--- src/rtl/instr_mem_resp_if.sv ---
// ---------------------------------------------------------------------------
// instr_mem_resp_if
// Bus between the fetch/load side (master) and the instruction-memory
// responder (slave).
//   load_start, load_wr, load_data, load_last : program-load controls
//   fetch_en, instr_addr, flush               : fetch request from the PC
//   instr_out, instr_valid                    : fetched instruction word
//   load_cnt, state_out, halt_out             : status
//   addr_err                                  : sticky out-of-range fetch flag,
//                                               present only when
//                                               ADDR_RANGE_CHECK_EN is defined
// ---------------------------------------------------------------------------
interface instr_mem_resp_if #(
  parameter int IW = 9,
  parameter int AW = 8
);
  logic          load_start;
  logic          load_wr;
  logic [IW-1:0] load_data;
  logic          load_last;
  logic          fetch_en;
  logic [15:0]   instr_addr;
  logic          flush;
  logic [IW-1:0] instr_out;
  logic          instr_valid;
  logic [AW:0]   load_cnt;
  logic [1:0]    state_out;
  logic          halt_out;
`ifdef ADDR_RANGE_CHECK_EN
  logic          addr_err;
`endif

  modport master (
    output load_start, load_wr, load_data, load_last,
    output fetch_en, instr_addr, flush,
`ifdef ADDR_RANGE_CHECK_EN
    input  addr_err,
`endif
    input  instr_out, instr_valid, load_cnt, state_out, halt_out
  );

  modport slave (
    input  load_start, load_wr, load_data, load_last,
    input  fetch_en, instr_addr, flush,
`ifdef ADDR_RANGE_CHECK_EN
    output addr_err,
`endif
    output instr_out, instr_valid, load_cnt, state_out, halt_out
  );
endinterface

--- src/rtl/instr_mem_resp.sv ---
// ---------------------------------------------------------------------------
// instr_mem_resp
// Instruction-memory responder at the far end of the fetch path.
//   - IDLE -> LOAD on load_start; LOAD writes words sequentially from word 0
//     and moves to RUN after the last word (load_last or the top word).
//   - RUN: an address sampled with fetch_en at edge N is read at edge N+1,
//     so instr_out/instr_valid reflect it after edge N+1. flush at the same
//     edge as fetch_en discards the request.
//   - Fetching HALT_OP sets sticky halt_out and freezes everything in HALT.
// Ports:
//   CLK        : clock, rising edge
//   reset_ctrl : synchronous active-high reset (memory contents are kept)
//   bus        : instr_mem_resp_if.slave (load, fetch and status signals)
// Configuration:
//   ADDR_RANGE_CHECK_EN : when defined, a fetch with instr_addr[15:AW] != 0
//   returns NOP_OP with instr_valid 1 and sets sticky bus.addr_err; when not
//   defined the upper address bits are ignored and addresses alias.
// ---------------------------------------------------------------------------
module instr_mem_resp #(
  parameter int            IW      = 9,
  parameter int            AW      = 8,
  parameter logic [IW-1:0] HALT_OP = 9'h1FF,
  parameter logic [IW-1:0] NOP_OP  = 9'h000
) (
  input logic              CLK,
  input logic              reset_ctrl,
  instr_mem_resp_if.slave  bus
);

  localparam int DEPTH = 2 ** AW;

  typedef enum logic [1:0] {
    ST_IDLE = 2'b00,
    ST_LOAD = 2'b01,
    ST_RUN  = 2'b10,
    ST_HALT = 2'b11
  } state_t;

  state_t        state_q, state_d;
  logic [AW-1:0] ptr_q, ptr_d;
  logic [AW:0]   cnt_q, cnt_d;
  logic          req_valid_q, req_valid_d;
  logic [AW-1:0] req_addr_q, req_addr_d;
  logic [IW-1:0] out_q, out_d;
  logic          valid_q, valid_d;
  logic          halt_q, halt_d;
  logic          mem_we;
  logic [IW-1:0] rd_data;
  logic          req_err_q, req_err_d;
  logic          addr_err_q, addr_err_d;
  logic          range_bad;

  logic [IW-1:0] mem [DEPTH];

  assign rd_data = mem[req_addr_q];

`ifdef ADDR_RANGE_CHECK_EN
  assign range_bad    = |bus.instr_addr[15:AW];
  assign bus.addr_err = addr_err_q;
`else
  // Upper address bits only alias into the memory in this build.
  logic unused_upper_addr;
  assign unused_upper_addr = ^bus.instr_addr[15:AW];
  assign range_bad         = 1'b0;
`endif

  // NOTE: every signal written here gets a default first, so no path through
  // the case statement leaves one unassigned and no latch is inferred.
  always_comb begin
    state_d     = state_q;
    ptr_d       = ptr_q;
    cnt_d       = cnt_q;
    req_valid_d = req_valid_q;
    req_addr_d  = req_addr_q;
    req_err_d   = req_err_q;
    out_d       = out_q;
    valid_d     = valid_q;
    halt_d      = halt_q;
    addr_err_d  = addr_err_q;
    mem_we      = 1'b0;

    unique case (state_q)
      ST_IDLE: begin
        if (bus.load_start) begin
          state_d = ST_LOAD;
          ptr_d   = '0;
        end
      end

      ST_LOAD: begin
        if (bus.load_wr) begin
          mem_we = 1'b1;
          ptr_d  = ptr_q + 1'b1;
          if (cnt_q != (AW+1)'(DEPTH)) cnt_d = cnt_q + 1'b1;
          if (bus.load_last || ptr_q == AW'(DEPTH - 1)) state_d = ST_RUN;
        end
      end

      ST_RUN: begin
        // Request stage: flush squashes the address sampled at this edge.
        req_valid_d = bus.fetch_en && !bus.flush;
        req_addr_d  = bus.instr_addr[AW-1:0];
        req_err_d   = range_bad;

        // Response stage: read the request captured at the previous edge.
        valid_d = req_valid_q;
        out_d   = NOP_OP;
        if (req_valid_q) begin
          if (req_err_q) begin
            addr_err_d = 1'b1;
          end else begin
            out_d = rd_data;
            if (rd_data == HALT_OP) begin
              halt_d  = 1'b1;
              state_d = ST_HALT;
            end
          end
        end
      end

      ST_HALT: begin
        // Everything holds until reset.
      end

      default: state_d = ST_IDLE;
    endcase
  end

  // NOTE: sequential state uses non-blocking assignments so every register
  // samples the pre-edge values, independent of statement order.
  always_ff @(posedge CLK) begin
    if (reset_ctrl) begin
      state_q     <= ST_IDLE;
      ptr_q       <= '0;
      cnt_q       <= '0;
      req_valid_q <= 1'b0;
      req_addr_q  <= '0;
      req_err_q   <= 1'b0;
      out_q       <= NOP_OP;
      valid_q     <= 1'b0;
      halt_q      <= 1'b0;
      addr_err_q  <= 1'b0;
    end else begin
      state_q     <= state_d;
      ptr_q       <= ptr_d;
      cnt_q       <= cnt_d;
      req_valid_q <= req_valid_d;
      req_addr_q  <= req_addr_d;
      req_err_q   <= req_err_d;
      out_q       <= out_d;
      valid_q     <= valid_d;
      halt_q      <= halt_d;
      addr_err_q  <= addr_err_d;
    end
  end

  // NOTE: the memory array has no reset; its contents must survive reset so
  // a program can be re-run, and leaving it out keeps it mappable to RAM.
  always_ff @(posedge CLK) begin
    if (mem_we) mem[ptr_q] <= bus.load_data;
  end

  assign bus.instr_out   = out_q;
  assign bus.instr_valid = valid_q;
  assign bus.load_cnt    = cnt_q;
  assign bus.state_out   = state_q;
  assign bus.halt_out    = halt_q;

endmodule

--- src/flat_wrapper.sv ---
// flat-port wrapper written by rule: the top's interface ports become plain ports
module instr_mem_resp_flat 
#(
  parameter int            IW      = 9,
  parameter int            AW      = 8,
  parameter logic [IW-1:0] HALT_OP = 9'h1FF,
  parameter logic [IW-1:0] NOP_OP  = 9'h000
)
  (CLK, reset_ctrl, bus_load_start, bus_load_wr, bus_load_data, bus_load_last, bus_fetch_en, bus_instr_addr, bus_flush, bus_instr_out, bus_instr_valid, bus_load_cnt, bus_state_out, bus_halt_out);
  instr_mem_resp_if #(.IW(IW), .AW(AW)) bus_i ();
  input logic CLK;
  input logic reset_ctrl;
  input wire logic [$bits(bus_i.load_start)-1:0] bus_load_start;
  input wire logic [$bits(bus_i.load_wr)-1:0] bus_load_wr;
  input wire logic [$bits(bus_i.load_data)-1:0] bus_load_data;
  input wire logic [$bits(bus_i.load_last)-1:0] bus_load_last;
  input wire logic [$bits(bus_i.fetch_en)-1:0] bus_fetch_en;
  input wire logic [$bits(bus_i.instr_addr)-1:0] bus_instr_addr;
  input wire logic [$bits(bus_i.flush)-1:0] bus_flush;
  output wire logic [$bits(bus_i.instr_out)-1:0] bus_instr_out;
  output wire logic [$bits(bus_i.instr_valid)-1:0] bus_instr_valid;
  output wire logic [$bits(bus_i.load_cnt)-1:0] bus_load_cnt;
  output wire logic [$bits(bus_i.state_out)-1:0] bus_state_out;
  output wire logic [$bits(bus_i.halt_out)-1:0] bus_halt_out;
  assign bus_i.load_start = bus_load_start;
  assign bus_i.load_wr = bus_load_wr;
  assign bus_i.load_data = bus_load_data;
  assign bus_i.load_last = bus_load_last;
  assign bus_i.fetch_en = bus_fetch_en;
  assign bus_i.instr_addr = bus_instr_addr;
  assign bus_i.flush = bus_flush;
  assign bus_instr_out = bus_i.instr_out;
  assign bus_instr_valid = bus_i.instr_valid;
  assign bus_load_cnt = bus_i.load_cnt;
  assign bus_state_out = bus_i.state_out;
  assign bus_halt_out = bus_i.halt_out;
  instr_mem_resp #(.IW(IW), .AW(AW), .HALT_OP(HALT_OP), .NOP_OP(NOP_OP)) u_core (.CLK(CLK), .reset_ctrl(reset_ctrl), .bus(bus_i));
endmodule
--- config.mk ---
export PLATFORM = ihp-sg13g2
export DESIGN_NAME = instr_mem_resp_flat
export DESIGN_NICKNAME = d
export VERILOG_FILES = /design/src/rtl/instr_mem_resp_if.sv /design/src/rtl/instr_mem_resp.sv /design/src/flat_wrapper.sv
export SDC_FILE = /design/constraint.sdc
export NUM_CORES = 2
export LEC_CHECK = 0
export BUFFER_PORTS_ARGS = -buffer_cell sg13g2_buf_2
export CORE_MARGIN = 20
export CORE_UTILIZATION = 40
export CTS_CLUSTER_DIAMETER = 40
export DETAILED_ROUTE_END_ITERATION = 6
export GPL_ROUTABILITY_DRIVEN = 0
export PLACE_DENSITY = 0.61
export SKIP_CTS_REPAIR_TIMING = 1
export SLEW_MARGIN = 10
export SYNTH_ARGS = -nofsm -noshare
export SYNTH_HDL_FRONTEND = slang
export SYNTH_SLANG_ARGS = --single-unit
export TNS_END_PERCENT = 50
--- constraint.sdc ---
create_clock -name CLK -period 2.07 [get_ports CLK]
set_input_delay 0.1035 -clock CLK [delete_from_list [all_inputs] [get_ports CLK]]
set_output_delay 0.1035 -clock CLK [all_outputs]
set_load 0.005 [all_outputs]
==> impl_summary.md <==
Status
The run finished, with violations left. The checks that failed: fanout limit, setup timing.

Floorplan
The height of the chip is 755.0 um. The number of ports placed on the die boundary is 54. The flow inserted 0 tap cells. The initial utilization of the core area, before any placement, comes to 0.4026. The floorplan step set the die width to 755.0 um. The region available for standard cell placement spans 0.5079 sq mm.

The floorplan has 188 rows. The die covers 0.5700 sq mm.

Placed design
Once placement finished, the instance area stood at 0.2317 sq mm. Buffers placed on the I/O ports in this run total 45. The sum of net half-perimeters after detailed placement is 394600 um.

Timing
Setup repair after global routing could not meet its margin everywhere. The max-slew headroom at the worst pin is 0.7684. The slew of the pin with the lowest slew margin is 0.5806 ns. The worst slack on hold paths is 0.1764 ns. The largest clock skew in the final design is 0.02522 ns. The number of hold-slack violations in the final timing report came to 0. The number of pins exceeding their max-slew limit in the final report is 0. The max-fanout violation count was 8. For this run, the top clock speed supported by timing is 361.2 MHz. The minimum period implied by the final worst setup slack is 2.768 ns. The total of endpoints with negative setup slack in the final report is 11. Adding up every negative setup slack in the final design gives -4.566 ns. The post-route clock period utilization is 1.337. Once routing completed, OpenROAD measured the worst setup slack at -0.6983 ns.

Clocking
The H-tree was split into 7 levels. Counting the buffers created by CTS gives 610. The root cell of the clock tree is buf_16. The clock drives 2351 sinks. The later pin in the worst-skew pair is clocked with a latency of 0.50 ns. The clock-pin slew on the worst setup and hold paths is 0.02 ns. TritonCTS built the clock tree. The clock passes through at most 4 buffers.

Setup path
The startpoint-to-endpoint class of the critical path is register to register. On the worst path, the slowest cell contributes a delay of 0.32 ns. The signal on the critical path passes through buf_16 -> buf_16 -> buf_2 -> and2_2 -> buf_2 -> nand3_1 -> and4_1 -> o21ai_1 -> nand3_1 -> buf_4 -> nor4_2 -> and2_2 -> and4_1 -> nand4_1 -> o21ai_1. Data on the critical path is required at its endpoint by 2.43 ns.

The critical path buffer and inverter count is 5. The slowest stage of the critical path belongs to the cell nand3_1. In this design, the largest share of critical-path delay is due to simple AND/OR/NAND/NOR gates.

The largest driver fanout on the critical path is 8. The worst setup path is launched from a register. STA classifies the critical path endpoint as a register. The critical path data arrival time is 3.13 ns.

Global route
For this run, the total global-route usage over all layers was measured as 0.1129. The initial antenna violation count was 7. Entering global routing, the biggest net connects 17 pins. The number of global-route vias before repair came to 78250. The first global-routing pass estimated 715600 um of wire. The aggregate global routing overflow is 0.

Cells and area
The total non-filler cell area in the finished layout is 0.2666 sq mm. The layout cell share with drive strength beyond 1 is 0.1587. In the final design database the tool counted 11690 nets. The relative area change from synthesis to final layout is 30.38%.

The fill cell instance count of the final layout is 25750.

Power and ir drop
The total power divided by cell area is 534.6 mW/mm^2. IR analysis of the VDD net gives a maximum drop of 15.11 mV. The leakage component of the power is 17.39 uW.

Synth
By area the synthesized netlist is led by dfrbpq_1, mux2_1, mux4_1, buf_16, buf_8. For this run, the number of Yosys warnings is 1. The synthesized design spends more area on one cell type than any other, namely dfrbpq_1. Synthesis inferred 2351 register bits. The share of the yosys chip area belonging to registers is 0.5632. In the synthesized netlist the dominant register cell turns out to be dfrbpq_1. The netlist uses 44 different library cells. The cell area that synthesis handed to floorplanning was 0.2045 sq mm.

The fraction of synthesized cell area taken by the top area cell type is 0.5632. The cell count after synthesis came out at 7636. Each instance of the synthesized netlist takes up on average 26.78 sq um.

Routing
The number of vias after detailed routing is 73110. The number of routed nets with antenna violations is 0. The DRC violation total after the first TritonRoute iteration is 3996.

In the routed layout, each cell is associated on average with a via count of 6.098. Wires add up to 517200 um. After detailed routing, the average wire length per cell comes to 43.14 um. The count of unresolved DRC violations after routing is 0. The first TritonRoute pass finished after 7 iterations.

Run
The number of max-cap violations is 0.

Min path
The path class of the tightest hold or removal check is input port to register.
[through the flow]
step	setup slack, ns	util	std cells	total power, uW
2_1_floorplan	0.2727	-	9986	69370
3_3_place_gp	-0.8561	0.4561	10980	73300
3_5_place_dp	-1.635	0.4562	10990	73330
4_1_cts	-1.613	0.5221	11930	142000
5_1_grt	-0.7486	0.5249	11990	145000
6_report	-0.6983	0.5249	11990	142500
[metal layers]
layer   routed length [um]  track usage  up-vias
Metal1                   -            -    36330
Metal2              253000       0.2542    35020
Metal3              245200       0.1966     1715
Metal4               18360     0.005413       49
Metal5                 614    0.0002352        -
[kinds of logic after synthesis]
logic type,Yosys count,synth area share
mux,2978,0.3142
flops,2351,0.5632
simple gates,956,0.04050
buf+inv,931,0.06040
compound gates,407,0.02074
xor+xnor,12,0.0008518
other cells,1,0.00003549
[tightest hold or removal path, stage by stage]
cell and delay (ns):
buf_2 0.06, nand2b_1 0.04, buf_4 0.13, o21ai_1 0.18
nor2_1 0.09
[synth_stat cells, types with 3 or more instances]
cell      count
mux2_1     2462
dfrbpq_1   2351
mux4_1      512
buf_1       389
nand2_1     314
buf_2       248
o21ai_1     158
nand2b_1    140
buf_8       123
nor2_1      112
nand3_1     108
a22oi_1      98
a21oi_1      79
buf_4        79
buf_16       68
nor3_1       63
a221oi_1     60
nor2b_1      48
and2_1       46
nand4_1      36
nor4_1       23
inv_1        18
or4_1        13
or2_1        10
a21o_1        9
xor2_1        9
nor2_2        7
and4_1        6
and3_1        5
inv_2         5
nand2_2       5
nand3b_1      5
nor4_2        5
mux2_2        4
nor2b_2       4
xnor2_1       3
[report_power, final]
part | internal [uW] | switching [uW]
logic | 5520 | 5750
clock network | 49800 | 19400
registers | 61900 | 125
[path summary, 6_finish.rpt]
kind / from / to / slack (ns) / cells past startpoint
worst min-delay path: bus_load_start / u_core.ptr_q[6] / 0.18 / 5
worst max-delay path: register / u_core.bus.halt_out / -0.70 / 15
worst max register to register: register / u_core.bus.halt_out / -0.70 / 15
worst min register to register: u_core.req_addr_q[6] / register / 0.30 / 2
[layout by cell type (no fill, tap or decap), types with 9 or more instances in the layout]
cell,synthesis,layout
nand4_1,36,36
inv_1,18,103
nor4_2,5,10
nand2_1,314,309
or4_1,13,13
dfrbpq_1,2351,2347
buf_16,68,714
buf_4,79,246
a21oi_2,2,9
mux2_1,2462,2459
or2_1,10,10
tiehi,1,2351
a221oi_1,60,60
o21ai_1,158,158
nand2b_1,140,139
a21o_1,9,9
and2_1,46,44
a22oi_1,98,98
mux4_1,512,512
nand2_2,5,10
buf_1,389,974
xor2_1,9,9
inv_2,5,82
nand3_1,108,108
nor2_1,112,109
buf_2,248,376
nor2_2,7,10
a21oi_1,79,72
inv_4,1,41
nor3_1,63,61
nor4_1,23,18
buf_8,123,378
dlygate4sd3_1,0,18
nor2b_1,48,48
[sequential cells by signal, indices dropped and copies added, names as in the netlist, named ones only]
signal                  flops
u_core.bus.load_cnt         9
u_core.bus.halt_out         1
u_core.bus.state_out        2
u_core.bus.instr_valid      1
u_core.bus.instr_out        9
u_core.ptr_q                8
u_core.mem               2304
u_core.req_addr_q           8
u_core.req_valid_q          1
[cell type report]
type,count,area [sq um],share of cell area
Sequential cell,2351,115200,0.4320
Clock buffer,737,32020,0.1201
Inverter,24,147.0,0.0005512
Multi-Input combinational cell,4353,77110,0.2892
Antenna cell,2,10.89,0.00004083
Tie cell,2351,17060,0.06400
Clock inverter,202,1455,0.005458
Timing Repair Buffer,1969,23630,0.08864
No activity file was read; power rests on OpenSTA's default activity.
